==> src/rtl/mips_multicycle_control.sv <==
// mips_multicycle_control
//   Multicycle control FSM for a shared-memory, single-ALU MIPS datapath.
//   Each instruction is sequenced over 3-5 states. Memory accesses wait on
//   MemReady, and a bounded wait counter aborts a stalled access back to IDLE.
//   Hold freezes the sequencer and suppresses every strobe. Unknown opcodes
//   are reported with a one-cycle IllegalOp pulse.
//
// Ports
//   clk        in   rising-edge clock
//   reset      in   asynchronous, active-low reset
//   OP[5:0]    in   opcode from the instruction register, sampled in DECODE
//   Zero       in   ALU zero flag, used in BRANCH
//   MemReady   in   memory completes the current access this cycle
//   Hold       in   freeze request from debug / hazard logic
//   PCWrite, IorD, IRWrite, MemRead, MemWrite, MemtoReg, RegDst, RegWrite,
//   ALUSrcA    out  datapath controls
//   ALUSrcB    out  00 B, 01 const 4, 10 sign-ext imm, 11 imm << 2
//   PCSource   out  00 ALU result, 01 ALUOut, 10 jump target
//   ALUOp      out  111 funct, 100 add, 101 or, 110 and, 011 lui, 001 sub
//   IllegalOp  out  pulse on an unknown opcode in DECODE
//   Timeout    out  pulse when a memory wait is aborted
//   State[3:0] out  current state encoding
module mips_multicycle_control #(
    parameter int ALUOP_WIDTH = 3,
    parameter int MAX_WAIT    = 15
) (
    input  logic                   clk,
    input  logic                   reset,
    input  logic [5:0]             OP,
    input  logic                   Zero,
    input  logic                   MemReady,
    input  logic                   Hold,
    output logic                   PCWrite,
    output logic                   IorD,
    output logic                   IRWrite,
    output logic                   MemRead,
    output logic                   MemWrite,
    output logic                   MemtoReg,
    output logic                   RegDst,
    output logic                   RegWrite,
    output logic                   ALUSrcA,
    output logic [1:0]             ALUSrcB,
    output logic [1:0]             PCSource,
    output logic [ALUOP_WIDTH-1:0] ALUOp,
    output logic                   IllegalOp,
    output logic                   Timeout,
    output logic [3:0]             State
);

    typedef enum logic [3:0] {
        S_IDLE      = 4'd0,
        S_FETCH     = 4'd1,
        S_DECODE    = 4'd2,
        S_MEM_ADDR  = 4'd3,
        S_MEM_READ  = 4'd4,
        S_MEM_WB    = 4'd5,
        S_MEM_WRITE = 4'd6,
        S_R_EXEC    = 4'd7,
        S_I_EXEC    = 4'd8,
        S_ALU_WB    = 4'd9,
        S_BRANCH    = 4'd10,
        S_JUMP      = 4'd11
    } state_t;

    // Instruction class captured in DECODE; later states only look at this.
    typedef enum logic [2:0] {
        CLS_NONE = 3'd0,
        CLS_R    = 3'd1,
        CLS_I    = 3'd2,
        CLS_LW   = 3'd3,
        CLS_SW   = 3'd4,
        CLS_BR   = 3'd5,
        CLS_J    = 3'd6
    } cls_t;

    localparam logic [5:0] OP_RTYPE = 6'h00;
    localparam logic [5:0] OP_J     = 6'h02;
    localparam logic [5:0] OP_BEQ   = 6'h04;
    localparam logic [5:0] OP_BNE   = 6'h05;
    localparam logic [5:0] OP_ADDI  = 6'h08;
    localparam logic [5:0] OP_ANDI  = 6'h0C;
    localparam logic [5:0] OP_ORI   = 6'h0D;
    localparam logic [5:0] OP_LUI   = 6'h0F;
    localparam logic [5:0] OP_LW    = 6'h23;
    localparam logic [5:0] OP_SW    = 6'h2B;

    localparam logic [2:0] ALU_FUNCT = 3'b111;
    localparam logic [2:0] ALU_ADD   = 3'b100;
    localparam logic [2:0] ALU_OR    = 3'b101;
    localparam logic [2:0] ALU_AND   = 3'b110;
    localparam logic [2:0] ALU_LUI   = 3'b011;
    localparam logic [2:0] ALU_SUB   = 3'b001;

    localparam int             CW         = (MAX_WAIT > 0) ? $clog2(MAX_WAIT + 1) : 1;
    localparam logic           TIMEOUT_EN = (MAX_WAIT != 0);
    localparam logic [CW-1:0]  MAX_CNT    = CW'(MAX_WAIT);
    localparam logic [CW-1:0]  CNT_SAT    = {CW{1'b1}};
    localparam logic [CW-1:0]  CNT_ONE    = CW'(1);
    localparam logic [CW-1:0]  CNT_ZERO   = {CW{1'b0}};

    state_t        state_q, state_d;
    cls_t          cls_q, cls_d;
    logic [2:0]    ialu_q, ialu_d;
    logic          bne_q, bne_d;
    logic [CW-1:0] cnt_q, cnt_d;

    logic [2:0]    alu_op_s;
    logic          wait_state_s;

    // State register, latched decode fields and memory wait counter.
    always_ff @(posedge clk or negedge reset) begin
        if (!reset) begin
            state_q <= S_IDLE;
            cls_q   <= CLS_NONE;
            ialu_q  <= 3'b000;
            bne_q   <= 1'b0;
            cnt_q   <= CNT_ZERO;
        end else begin
            state_q <= state_d;
            cls_q   <= cls_d;
            ialu_q  <= ialu_d;
            bne_q   <= bne_d;
            cnt_q   <= cnt_d;
        end
    end

    // Next-state, decode capture, wait counter and control outputs.
    always_comb begin
        state_d      = state_q;
        cls_d        = cls_q;
        ialu_d       = ialu_q;
        bne_d        = bne_q;
        cnt_d        = cnt_q;
        wait_state_s = 1'b0;
        alu_op_s     = 3'b000;
        PCWrite      = 1'b0;
        IorD         = 1'b0;
        IRWrite      = 1'b0;
        MemRead      = 1'b0;
        MemWrite     = 1'b0;
        MemtoReg     = 1'b0;
        RegDst       = 1'b0;
        RegWrite     = 1'b0;
        ALUSrcA      = 1'b0;
        ALUSrcB      = 2'b00;
        PCSource     = 2'b00;
        IllegalOp    = 1'b0;
        Timeout      = 1'b0;

        case (state_q)
            S_IDLE: begin
                state_d = S_FETCH;
            end
            S_FETCH: begin
                MemRead      = 1'b1;
                ALUSrcB      = 2'b01;
                alu_op_s     = ALU_ADD;
                // IR and PC+4 are only committed once the fetch data is there.
                IRWrite      = MemReady;
                PCWrite      = MemReady;
                wait_state_s = 1'b1;
                if (MemReady) begin
                    state_d = S_DECODE;
                end else begin
                    state_d = S_FETCH;
                end
            end
            S_DECODE: begin
                // Branch target PC + (imm << 2) is computed speculatively here.
                ALUSrcB  = 2'b11;
                alu_op_s = ALU_ADD;
                case (OP)
                    OP_RTYPE: begin cls_d = CLS_R;  state_d = S_R_EXEC; end
                    OP_ADDI:  begin cls_d = CLS_I;  ialu_d = ALU_ADD; state_d = S_I_EXEC; end
                    OP_ORI:   begin cls_d = CLS_I;  ialu_d = ALU_OR;  state_d = S_I_EXEC; end
                    OP_ANDI:  begin cls_d = CLS_I;  ialu_d = ALU_AND; state_d = S_I_EXEC; end
                    OP_LUI:   begin cls_d = CLS_I;  ialu_d = ALU_LUI; state_d = S_I_EXEC; end
                    OP_LW:    begin cls_d = CLS_LW; state_d = S_MEM_ADDR; end
                    OP_SW:    begin cls_d = CLS_SW; state_d = S_MEM_ADDR; end
                    OP_BEQ:   begin cls_d = CLS_BR; bne_d = 1'b0; state_d = S_BRANCH; end
                    OP_BNE:   begin cls_d = CLS_BR; bne_d = 1'b1; state_d = S_BRANCH; end
                    OP_J:     begin cls_d = CLS_J;  state_d = S_JUMP; end
                    default: begin
                        cls_d     = CLS_NONE;
                        IllegalOp = 1'b1;
                        state_d   = S_FETCH;
                    end
                endcase
            end
            S_MEM_ADDR: begin
                ALUSrcA  = 1'b1;
                ALUSrcB  = 2'b10;
                alu_op_s = ALU_ADD;
                if (cls_q == CLS_SW) begin
                    state_d = S_MEM_WRITE;
                end else begin
                    state_d = S_MEM_READ;
                end
            end
            S_MEM_READ: begin
                MemRead      = 1'b1;
                IorD         = 1'b1;
                wait_state_s = 1'b1;
                if (MemReady) begin
                    state_d = S_MEM_WB;
                end else begin
                    state_d = S_MEM_READ;
                end
            end
            S_MEM_WB: begin
                MemtoReg = 1'b1;
                RegWrite = 1'b1;
                state_d  = S_FETCH;
            end
            S_MEM_WRITE: begin
                MemWrite     = 1'b1;
                IorD         = 1'b1;
                wait_state_s = 1'b1;
                if (MemReady) begin
                    state_d = S_FETCH;
                end else begin
                    state_d = S_MEM_WRITE;
                end
            end
            S_R_EXEC: begin
                ALUSrcA  = 1'b1;
                ALUSrcB  = 2'b00;
                alu_op_s = ALU_FUNCT;
                state_d  = S_ALU_WB;
            end
            S_I_EXEC: begin
                ALUSrcA  = 1'b1;
                ALUSrcB  = 2'b10;
                alu_op_s = ialu_q;
                state_d  = S_ALU_WB;
            end
            S_ALU_WB: begin
                RegWrite = 1'b1;
                if (cls_q == CLS_R) begin
                    RegDst = 1'b1;
                end else begin
                    RegDst = 1'b0;
                end
                state_d = S_FETCH;
            end
            S_BRANCH: begin
                ALUSrcA  = 1'b1;
                ALUSrcB  = 2'b00;
                alu_op_s = ALU_SUB;
                PCSource = 2'b01;
                if (bne_q) begin
                    PCWrite = ~Zero;
                end else begin
                    PCWrite = Zero;
                end
                state_d = S_FETCH;
            end
            S_JUMP: begin
                PCSource = 2'b10;
                PCWrite  = 1'b1;
                state_d  = S_FETCH;
            end
            default: begin
                state_d = S_IDLE;
            end
        endcase

        // Wait counter: counts consecutive not-ready cycles in a memory state.
        if (wait_state_s) begin
            if (MemReady) begin
                cnt_d = CNT_ZERO;
            end else if (TIMEOUT_EN && (cnt_q == MAX_CNT)) begin
                // Abort the access; nothing may be committed on this cycle.
                Timeout  = 1'b1;
                state_d  = S_IDLE;
                cnt_d    = CNT_ZERO;
                PCWrite  = 1'b0;
                IRWrite  = 1'b0;
                RegWrite = 1'b0;
                MemWrite = 1'b0;
            end else if (cnt_q != CNT_SAT) begin
                cnt_d = cnt_q + CNT_ONE;
            end else begin
                cnt_d = cnt_q;
            end
        end else begin
            cnt_d = CNT_ZERO;
        end

        // Hold wins over everything: freeze state and kill every strobe,
        // while the mux selects keep showing the current state's values.
        if (Hold) begin
            state_d   = state_q;
            cls_d     = cls_q;
            ialu_d    = ialu_q;
            bne_d     = bne_q;
            cnt_d     = cnt_q;
            PCWrite   = 1'b0;
            IRWrite   = 1'b0;
            RegWrite  = 1'b0;
            MemWrite  = 1'b0;
            MemRead   = 1'b0;
            IllegalOp = 1'b0;
            Timeout   = 1'b0;
        end else begin
            state_d = state_d;
        end

        ALUOp      = {ALUOP_WIDTH{1'b0}};
        ALUOp[2:0] = alu_op_s;
        State      = state_q;
    end

endmodule

==> config.mk <==
export PLATFORM = ihp-sg13g2
export DESIGN_NAME = mips_multicycle_control
export DESIGN_NICKNAME = d
export VERILOG_FILES = /design/src/rtl/mips_multicycle_control.sv
export SDC_FILE = /design/constraint.sdc
export NUM_CORES = 1
export LEC_CHECK = 0
export BUFFER_PORTS_ARGS = -buffer_cell sg13g2_buf_2
export CAP_MARGIN = 0
export CELL_PAD_IN_SITES_DETAIL_PLACEMENT = 0
export CELL_PAD_IN_SITES_GLOBAL_PLACEMENT = 1
export CORE_MARGIN = 22
export CORE_UTILIZATION = 42
export CTS_CLUSTER_DIAMETER = 100
export DETAILED_ROUTE_END_ITERATION = 10
export GPL_TIMING_DRIVEN = 0
export PLACE_DENSITY = 0.79
export SLEW_MARGIN = 20
export SYNTH_ARGS = -nofsm -noshare
export SYNTH_HDL_FRONTEND = slang
export SYNTH_SLANG_ARGS = --single-unit
==> constraint.sdc <==
create_clock -name clk -period 1.17 [get_ports clk]
set_input_delay 0.234 -clock clk [delete_from_list [all_inputs] [get_ports clk]]
set_output_delay 0.234 -clock clk [all_outputs]
set_load 0.05 [all_outputs]
# Yosys cells after proc, flatten, opt, wreduce, memory -nomap -nowiden
# Cells that the tools add are included.
classes:
  eq_ne: 25
  add_sub_neg: 1
  muxes: 55
  n_reduce_logical: 21
  bitwise: 2
ops:
  columns: ["cell", "n"]
  rows:
  - ["2-to-1 mux 1 bit", 36]
  - ["2-to-1 mux 4 bit", 7]
  - ["one-hot mux 4 bit (7 select lines)", 1]
  - ["equality test 6 x 4 -> 1 bit (second input constant)", 4]
  - ["one-hot mux 3 bit (4 select lines)", 2]
  - ["equality test 4 bit (second input constant)", 5]
  - ["one-hot mux 4 bit (5 select lines)", 1]
  - ["one-hot mux 3 bit (6 select lines)", 1]
  - ["equality test 4 x 3 -> 1 bit (second input constant)", 4]
  - ["OR reduction 2 bit", 7]
  - ["equality test 6 x 3 -> 1 bit (second input constant)", 2]
  - ["equality test 6 bit (second input constant)", 2]
  - ["OR reduction 10 bit", 1]
  - ["equality test 4 x 2 -> 1 bit (second input constant)", 2]
  - ["OR reduction 4 bit", 2]
  - ["equality test 6 x 2 -> 1 bit (second input constant)", 1]
  - ["logical NOT 6 bit", 1]
  - ["one-hot mux 2 bit (3 select lines)", 1]
  - ["AND reduction 3 bit", 2]
  - ["OR reduction 3 bit", 2]
  - ["OR reduction 5 bit", 1]
  - ["adder 4 x 1 -> 4 bit (second input constant)", 1]
  - ["equality test 4 x 1 -> 1 bit (second input constant)", 1]
  - ["logical NOT 4 bit", 1]
  - ["13 further kinds", 16]
totals:
  in_bits: 11
  output_inout_bits: 22
  ff_bits: 15
  word_cells: 109

# Logic depth before layout (Yosys ltp)
# Gate-level depths: netlist of the first run.
logic_depth:
  ltp_word: 7
  mapped_depth: 6
  ltp_nobuf: 5

# Worst setup path before layout of the first run
# No wires, ideal clock.
synth_path:
  path_type: "register to output"
  start: "register state_q[0] (netlist: State[0])"
  end: "output port MemRead"
  arrival_ns: 1.413
  stages_incl_launch_ff: 5
  path_buffers: 2
  t_required_ns: 0.936
  slack_ns: -0.477
  cell_sequence: "dfrbpq_1 > buf_2 > buf_1 > xnor2_1 > nor4_1"
synth_between:
  elab_chain_len: 4
  elab_cells_between_ends: 5
  cone_classes: "eq/ne: 2; mux: 2; reduce/logical: 1"
synth_lines:
  columns: ["element", "line_no", "source"]
  rows:
  - ["start: declaration", "101", "state_t state_q, state_d;"]
  - ["start signal: assignment", "119", "state_q <= state_d;"]
  - ["equality test 4 x 1 -> 1 bit / equality test 4 x 3 -> 1 bit (equally long branches)", "150", "case (state_q)"]
  - ["OR reduction 2 bit (no line) (*)", null, null]
  - ["2-to-1 mux 1 bit (*)", "150", null]
  - ["2-to-1 mux 1 bit (*)", "292", "if (Hold) begin"]
  - ["end: declaration", "36", "output logic MemRead,"]
# Mark *: on every way between the ends. The rest lies on a longest branch, timed or not.

# Final worst setup path of the first run
layout_path:
  start: "register state_q[0] (netlist: State[0])"
  end: "output port PCWrite"
layout_between:
  elab_chain_len: 6
  elab_cells_between_ends: 12
  cone_classes: "eq/ne: 5; mux: 6; reduce/logical: 1"
layout_lines:
  columns: ["element", "line_no", "source"]
  rows:
  - ["equality test 4 bit / equality test 4 x 1 -> 1 bit (equally long branches)", "150", null]
  - ["one-hot mux 1 bit (3 select lines)", "150", null]
  - ["2-to-1 mux 1 bit", "272", "end else if (TIMEOUT_EN && (cnt_q == MAX_CNT)) begin"]
  - ["2-to-1 mux 1 bit", "270", "if (MemReady) begin"]
  - ["2-to-1 mux 1 bit (*)", "269", "if (wait_state_s) begin"]
  - ["2-to-1 mux 1 bit (*)", "292", null]
  - ["end: declaration", "33", "output logic PCWrite,"]
# Marked as above.

==> results of run 1 <==
## per-layer routing
metal | vias up | global-route usage | wire length [um] | share of wire
Metal5 | - | 0 | 0 | 0
Metal4 | 0 | 0.00137 | 717 | 0.095
Metal3 | 123 | 0.0956 | 2870 | 0.38
Metal2 | 831 | 0.189 | 3940 | 0.52
Metal1 | 829 | - | - | -
## critical path, stage by stage, from the launching register on
cell and delay (ns):
dfrbpq_2 0.19, buf_8 0.08, buf_16 0.07, buf_16 0.07
buf_2 0.08, buf_8 0.08, nor2_2 0.05, nor3_2 0.03
or2_2 0.15, buf_8 0.10
## worst paths after layout
check	startpoint	endpoint	slack [ns]
setup / recovery	State[0]	PCWrite	-0.14
hold / removal	OP[4]	cls_q[0]	0.29
setup reg to reg	State[0]	bne_q	-0.08
hold reg to reg	cls_q[1]	cls_q[1]	0.31
max in group asynchronous	reset	State[0]	0.64
min in group asynchronous	reset	State[3]	0.48
## flip-flops by register name, indices dropped and copies added, names as in the netlist
register and flops:
State 4, cls_q 3, ialu_q 3, cnt_q 4
bne_q 1
## stage by stage
step | hold slack [ns] | worst slack [ns] | cells | total power, uW
after floorplan | 0.272 | -0.0151 | 177 | 1780
after global placement | 0.286 | -0.0995 | 207 | 2070
after detailed placement | 0.291 | -0.289 | 220 | 2110
after CTS | 0.274 | -0.155 | 259 | 2990
after global routing | 0.295 | -0.198 | 278 | 3440
final | 0.291 | -0.143 | 278 | 3310
## power by group through the flow
stage / combinational (uW) / clock, uW / sequential (uW)
CTS: 1770 / 312 / 908
global route: 2180 / 337 / 923
global placement: 1140 / 0 / 924
detailed placement: 1180 / 0 / 928
floorplan: 805 / 0 / 977
finish: 2090 / 307 / 911
## layout by cell type (no fill, tap or decap), types with 2 or more instances in the layout
cell	n
a21o_1	4
a21oi_1	3
a21oi_2	4
a22oi_1	5
and2_1	2
and4_1	2
buf_1	40
buf_16	6
buf_2	26
buf_4	13
buf_8	27
dfrbpq_1	10
dfrbpq_2	5
inv_1	6
mux2_1	5
nand2_1	15
nand2_2	4
nand2b_1	5
nand2b_2	3
nand3_1	10
nand3b_1	2
nor2_1	12
nor2_2	9
nor2b_1	2
nor2b_2	5
nor3_1	5
nor3_2	5
nor4_1	2
nor4_2	4
o21ai_1	18
or2_1	5
or4_1	3
xnor2_1	2
xor2_1	2
## layout make-up
type	count	area, sq um	area share
repair buffers	93	1300	0.327
flip-flops and latches	15	744	0.187
clock buffers	7	87.1	0.0219
inverters	6	34.5	0.00866
multi-input cells	144	1570	0.395
clock inverters	1	5.44	0.00137
plain buffers	12	236	0.0593
## cells by family after synthesis
kind of cell / synth area share
flip-flops: 0.317
buffers and inverters: 0.0658
XOR/XNOR: 0.0251
multiplexers: 0.0392
AO/OA/AOI/OAI: 0.149
AND/OR/NAND/NOR: 0.403
## what timing repair did
action / CTS / global route
endpoints found under the setup margin: 21 / 25
setup buffers: 31 / 21
hold buffers: 0 / 0
pin swaps: 21 / 22
gates resized for setup: 74 / 28
==> results.ini, run 1 <==
[floorplan]
die_x_um = 118
io_pins = 33
rows = 19
core_sq_um = 5310
start_util = 0.436
num_tap_cells = 0
die_h_um = 118
die_area_sq_um = 14000

[clock_tree]
clk_latency_ns = 0.19
cts_sinks = 15
cts-root-buf = buf_4
path_clk_slew_ns = 0.04
cts_tree = done
clockBufferDepth = 2
cts_max_level = 2
cts_made_buffers = 5

[run]
cap_violations = 0

[grt]
grt_max_degree = 9
gr-total-overflow = 0
grt_usage = 0.0685
antenna_found_initial = 0
grt_pass1_wl_um = 10600
grt_pass1_vias = 1596

[timing]
post-route-worst-setup-slack_ns = -0.143
drv_fanout = 0
fin_skew_ns = 0.00500
rsz0062_at_grt = yes
maxSlewViolCount = 0
worst_pin_slew_ns = 0.263
fin_tns_setup_ns = -1.69
fmax_mhz = 761
max_slew_margin = 0.895
finalSetupViolCount = 23
hold_viol = 0
period_share = 1.12
period_needed_ns = 1.31

[outcome]
violations = setup timing
status = finished with violations

[finish]
num_antenna_cells = 0
fin_util = 0.750
fillers = 215
layout-drive-gt1-share = 0.410
finalInstanceArea_sq_um = 3980
area.growth.synth_to_final_pct = 71.8
finalNetCount = 288

[route]
dr_total_vias = 1783
vias_per_cell = 6.41
wl_per_cell_um = 27.1
drt_iter0_drc = 164
firstDrtPassIters = 4
drt_wl_total_um = 7530
ant_nets = 0
drc = 0

[worst_setup_path]
required_ns = 0.94
cp.arrival_ns = 1.08
endpoint_kind = output pin
worstSetupPathType = reg -> out
r2r_cells = 10
crit_fanout = 4
critPathLaunchType = flop

[synth]
syn-cell-area_sq_um = 2320
syn_avg_cell_area_sq_um = 13.1
synth_cell_type_count = 35
yosysTopAreaCellShare = 0.317
postSynthRegisterBits = 15
synth_area_leaders = dfrbpq_1, o21ai_1, nor2_1
synth_fp_nets = 188
synth_cells = 177
synth_area_leader_cell = dfrbpq_1
synth.yosys.warnings = 1
synth_ff_type = dfrbpq_1
synth_common_cells = nor2_1, o21ai_1, nand2_1
synth_most_common_cell = nor2_1
synth_seq_area_share = 0.317

[power_and_ir_drop]
switchingPower_uw = 1200
power.share.clock = 0.093
seq_power_share = 0.276
power.leakage_uw = 0.131
p_int_uw = 2110
swShare = 0.362
powerDensity_nw_per_um2 = 831
max-vdd-ir-drop_v = 0.00840
pwr-share-comb = 0.631

[placed_design]
dp_hpwl_um = 4890
place_area_sq_um = 2810
io_buffers = 30
gp_congestion = 0.512

[worst_hold_path]
hold_path_class = in -> reg
whs_path_depth = 3

Note: power is estimated with default switching activity, not from simulation.
==> run 2: changes to the inputs <==
Settings changed: CORE_UTILIZATION 42 to 43, CTS_BUF_LIST from default to sg13g2_buf_8, MAX_ROUTING_LAYER from default to Metal4, PLACE_DENSITY 0.79 to 0.8.
==> run 2 against run 1 <==
- the run still ends with setup timing unresolved
- clock-buffer cell count down 2
- combinational power down 9%
- sequential power up 0.5%
- wire length down 5.9%
==> results.ini, run 2 (same netlist as run 1, synthesis figures left out) <==
[outcome]
status = finished with violations
violations = setup timing

[finish]
finalNetCount = 277  ; -3.8%
area.growth.synth_to_final_pct = 63.8
final_cells = 267  ; -4.0%
layout_common_cells = buf_1, buf_8, buf_2
num_antenna_cells = 0  ; unchanged
final_common_cell = buf_1
fin_util = 0.724  ; -0.0255
layout-drive-gt1-share = 0.382  ; -0.0280

[floorplan]
die_area_sq_um = 13800  ; -1.5%
start_util = 0.442  ; +0.00574
die_h_um = 117  ; -0.74%
core_sq_um = 5240  ; -1.3%
rows = 19  ; unchanged
die_x_um = 117  ; -0.74%
io_pins = 33  ; unchanged
num_tap_cells = 0  ; unchanged

[timing]
max_slew_margin = 0.897  ; +0.00162
period_share = 1.04  ; -0.0813
drv_fanout = 0  ; unchanged
period_needed_ns = 1.22  ; -0.0951 ns
maxSlewViolCount = 0  ; unchanged
fmax_mhz = 821  ; +7.8%
worst_pin_slew_ns = 0.259  ; -0.00406 ns
rsz0062_at_grt = yes
post-route-worst-setup-slack_ns = -0.0481  ; +0.0951 ns
fin_skew_ns = 0.00497  ; -0.0000249 ns
finalSetupViolCount = 11  ; -52%
hold_viol = 0  ; unchanged

[grt]
grt_pass1_vias = 1640  ; +2.8%
gr-total-overflow = 0  ; unchanged
grt_max_degree = 9  ; unchanged
grt_pass1_wl_um = 10900  ; +2.8%
grt_usage = 0.0988  ; +0.0302
antenna_found_initial = 0  ; unchanged

[route]
firstDrtPassIters = 4  ; unchanged
dr_total_vias = 1704  ; -4.4%
drc = 0  ; unchanged
drt_wl_total_um = 7080  ; -5.9%
ant_nets = 0  ; unchanged
wl_per_cell_um = 26.5  ; -2.1%
drt_iter0_drc = 189  ; +15%
vias_per_cell = 6.38  ; -0.49%

[worst_setup_path]
endpoint_kind = output pin
r2r_cells = 8  ; -2
cp.arrival_ns = 0.98  ; -0.10 ns
required_ns = 0.94  ; about the same
crit_fanout = 6  ; +2
critPathLaunchType = flop
worstSetupPathType = reg -> out

[clock_tree]
cts-root-buf = buf_8
cts_max_level = 2  ; unchanged
cts_sinks = 15  ; unchanged
clk_latency_ns = 0.14  ; -0.05 ns
cts_tree = done
path_clk_slew_ns = 0.03  ; about the same
cts_made_buffers = 5  ; unchanged
clockBufferDepth = 2  ; unchanged

[placed_design]
place_inst = 220  ; unchanged
io_buffers = 30  ; unchanged
dp_hpwl_um = 4780  ; -2.3%
gp_congestion = 0.645  ; +26%

[power_and_ir_drop]
max-vdd-ir-drop_v = 0.0129  ; +53%
p_total_uw = 3310  ; +0.11%
power.leakage_uw = 0.132  ; +0.71%
powerDensity_nw_per_um2 = 872  ; +5.0%

[run]
cap_violations = 0  ; unchanged

[worst_hold_path]
hold_path_class = reg -> reg
whs_path_depth = 2  ; -1

## run 2: worst max-delay path, cell delays in order (launching register included)
cell and delay [ns]:
dfrbpq_2 0.19, buf_8 0.08, buf_16 0.08, buf_16 0.07, buf_16 0.07, nor3_2 0.08, o21ai_1 0.07, o21ai_1 0.05
buf_4 0.15
## run 2: report_power, final
part	switching [uW]	internal (uW)	total, uW
clock network	167	322	489
logic	958	948	1910
registers	69.7	846	916
total	1190	2120	3310
## run 2: path summary, 6_finish.rpt
check	startpoint	end	slack, ns
max	State[0]	ALUOp[0]	-0.05
min	cls_q[1]	cls_q[1]	0.30
max reg2reg	State[1]	cnt_q[3]	0.04
min reg2reg	cls_q[1]	cls_q[1]	0.30
max in group asynchronous	reset	cnt_q[0]	0.33
min in group asynchronous	reset	bne_q	0.54
## run 2: layout make-up
type	instances	area (sq um)
Timing Repair Buffer	82	1120
Sequential cell	15	744
Buffer	12	214
Multi-Input combinational cell	144	1550
Inverter	6	38.1
Clock inverter	3	16.3
Fill cell	236	1440
Clock buffer	5	118
## run 2: metrics by stage
stage                     hold slack [ns]  area (sq um)  setup WS (ns)  TNS [ns]
final                               0.303          3800        -0.0481    -0.257
after global routing                0.312          3800        -0.0932    -0.857
after CTS                           0.297          3590        -0.0478    -0.176
after detailed placement            0.289          2810         -0.302     -3.21
after global placement              0.286          2720         -0.117    -0.247
after floorplan                     0.272          2450        -0.0151   -0.0260
## run 2: repair_timing
item,4_1_cts,5_1_grt
setup buffers,28,14
endpoints found under the setup margin,21,25
pin swaps,15,16
hold endpoints to repair,0,0
hold buffers,0,0
gates resized for setup,60,23
## run 2: per-layer routing
layer | routed length (um) | GRT usage | share of wire
Metal2 | 3720 | 0.194 | 0.53
Metal3 | 2840 | 0.100 | 0.40
Metal4 | 521 | 0.00104 | 0.074
Metal5 | 0 | - | 0
==> run 3: changes to the inputs <==
--- a/config.mk
+++ b/config.mk
@@ -18,4 +18,5 @@
 export MAX_ROUTING_LAYER = Metal4
 export PLACE_DENSITY = 0.8
+export SKIP_CTS_REPAIR_TIMING = 1
 export SLEW_MARGIN = 20
 export SYNTH_ARGS = -nofsm -noshare
==> constraint.sdc (replaced) <==
create_clock -name clk -period 1.17 [get_ports clk]
set_input_delay 0.234 -clock clk [delete_from_list [all_inputs] [get_ports clk]]
set_output_delay 0.234 -clock clk [all_outputs]
set_load 0.01 [all_outputs]
==> run 3 against run 2 <==
- the flow still finishes with violations (setup timing)
- register-to-register slack worse by 0.02 ns
- maximum frequency up 1.8%
- die area did not move
- sequential share of layout area rose by 2.7 points
- wire length is 13% lower
- sequential cell count is the same
- non-clock buffer count is 16 lower
- clock skew shrank 0.0020 ns
- final cell count decreased by 6.7%
- combinational power shrank 35%
==> results.ini, run 3 (same netlist as run 1, synthesis figures left out) <==
[timing]
maxSlewViolCount = 0  ; unchanged
fin_skew_ns = 0.00297  ; -0.00200 ns
drv_fanout = 0  ; unchanged
worst_pin_slew_ns = 0.229  ; -0.0305 ns
period_share = 1.02  ; -0.0184
fmax_mhz = 836  ; +1.8%
post-route-worst-setup-slack_ns = -0.0266  ; +0.0216 ns
rsz0062_at_grt = yes
max_slew_margin = 0.909  ; +0.0121
finalSetupViolCount = 6  ; -5
hold_viol = 0  ; unchanged
period_needed_ns = 1.20  ; -0.0216 ns
fin_tns_setup_ns = -0.0803  ; +0.176 ns

[route]
metal2_length_um = 3450  ; -7.3%
firstDrtPassIters = 4  ; unchanged
drc = 0  ; unchanged
wl_metal4_um = 324  ; -38%
drt_wl_total_um = 6170  ; -13%
drt_iter0_drc = 144  ; -24%
dr_total_vias = 1499  ; -12%
wl_per_cell_um = 24.8  ; -6.6%
vias_per_cell = 6.02  ; -5.7%
route.metal3.wl_um = 2400  ; -16%
ant_nets = 0  ; unchanged

[grt]
grt_pass1_wl_um = 9030  ; -17%
grt_usage = 0.0815  ; -0.0173
grt_pass1_vias = 1444  ; -12%
antenna_found_initial = 0  ; unchanged
gr-total-overflow = 0  ; unchanged
grt_max_degree = 9  ; unchanged

[power_and_ir_drop]
powerDensity_nw_per_um2 = 790  ; -9.5%
power.leakage_uw = 0.145  ; +10%
p_total_uw = 2630  ; -20%
max-vdd-ir-drop_v = 0.00407  ; -68%

[clock_tree]
clk_latency_ns = 0.14  ; about the same
cts-root-buf = buf_8
cts_max_level = 2  ; unchanged
cts_tree = done
cts_made_buffers = 5  ; unchanged
path_clk_slew_ns = 0.03  ; about the same
cts_sinks = 15  ; unchanged
clockBufferDepth = 2  ; unchanged

[worst_setup_path]
critPathLaunchType = flop
cp.arrival_ns = 0.96  ; -0.02 ns
cp_top_family = simple AND/OR/NAND/NOR gates
cpMaxStageDelayCell = dfrbpq_2
required_ns = 0.94  ; about the same
crit_chain = buf_1 -> nor3_2 -> and3_1 -> or2_1 -> buf_2
endpoint_kind = output pin
cpPeakStageDelay_ns = 0.22  ; +0.03 ns
crit_fanout = 7  ; +1
cp_num_buf_inv = 2  ; -3
worstSetupPathType = reg -> out
r2r-start = State[2]
r2r_cells = 6  ; -2
r2r-end = ialu_q[1]
r2r_slack_ns = 0.02  ; -0.02 ns

[run]
cap_violations = 0  ; unchanged

[worst_hold_path]
hold_start = cls_q[1]
holdPathEnd = cls_q[1]
hold_path_class = reg -> reg
whs_path_depth = 2  ; unchanged

[finish]
final_cells = 249  ; -6.7%
finalInstanceArea_sq_um = 3330  ; -12%
final_common_cell = buf_2
layout-drive-gt1-share = 0.357  ; -0.0246
finalNetCount = 261  ; -5.8%
fin_util = 0.636  ; -0.0880
num_antenna_cells = 0  ; unchanged
area.growth.synth_to_final_pct = 43.9
layout_common_cells = buf_2, buf_1, o21ai_1

[floorplan]
start_util = 0.442  ; unchanged
io_pins = 33  ; unchanged
rows = 19  ; unchanged
die_area_sq_um = 13800  ; unchanged
die_x_um = 117  ; unchanged
die_h_um = 117  ; unchanged
core_sq_um = 5240  ; unchanged
num_tap_cells = 0  ; unchanged

[placed_design]
io_buffers = 30  ; unchanged
dp_hpwl_um = 4620  ; -3.2%
place_inst = 220  ; unchanged
gp_congestion = 0.618  ; -4.2%
place_area_sq_um = 2680  ; -4.6%

[outcome]
violations = setup timing
status = finished with violations

==> run 3: tightest hold or removal path, stage by stage (launching register included) <==
cell and delay, ns:
dfrbpq_1 0.18, nand2_1 0.04, o21ai_1 0.04
==> run 3: how the worst max path moves through the flow <==
stage,start,depth (start not counted),slack [ns],end
final,State[2],5,-0.03,PCWrite
after detailed placement,State[0],7,-0.25,RegWrite
after floorplan,State[0],4,0.15,RegWrite
after CTS,State[0],7,-0.40,RegWrite
after global placement,State[3],6,-0.11,PCWrite
after global routing,State[0],6,-0.1,PCWrite
==> run 3: area by class of cell <==
type / instances / area (sq um)
plain buffers: 12 / 200
fillers: 277 / 1910
flip-flops and latches: 15 / 742
multi-input cells: 144 / 1530
inverters: 6 / 38.1
repair buffers: 66 / 699
clock inverters: 1 / 5.44
clock buffers: 5 / 118
==> run 3: layer usage <==
metal,vias to the layer above,GRT usage,part of all wire
Metal5,-,-,0
Metal4,0,0.00138,0.053
Metal3,49,0.0837,0.39
Metal2,673,0.158,0.56
Metal1,777,-,-
==> run 3: power breakdown <==
part / internal (uW) / switching [uW]
clock: 317 / 164
sequential: 844 / 72.9
combinational: 654 / 581
==> run 3: per-stage QoR <==
step / setup WS (ns) / hold WS [ns]
final: -0.0266 / 0.300
after floorplan: 0.147 / 0.272
after global routing: -0.0953 / 0.313
after detailed placement: -0.248 / 0.291
after global placement: -0.109 / 0.286
after CTS: -0.404 / 0.298
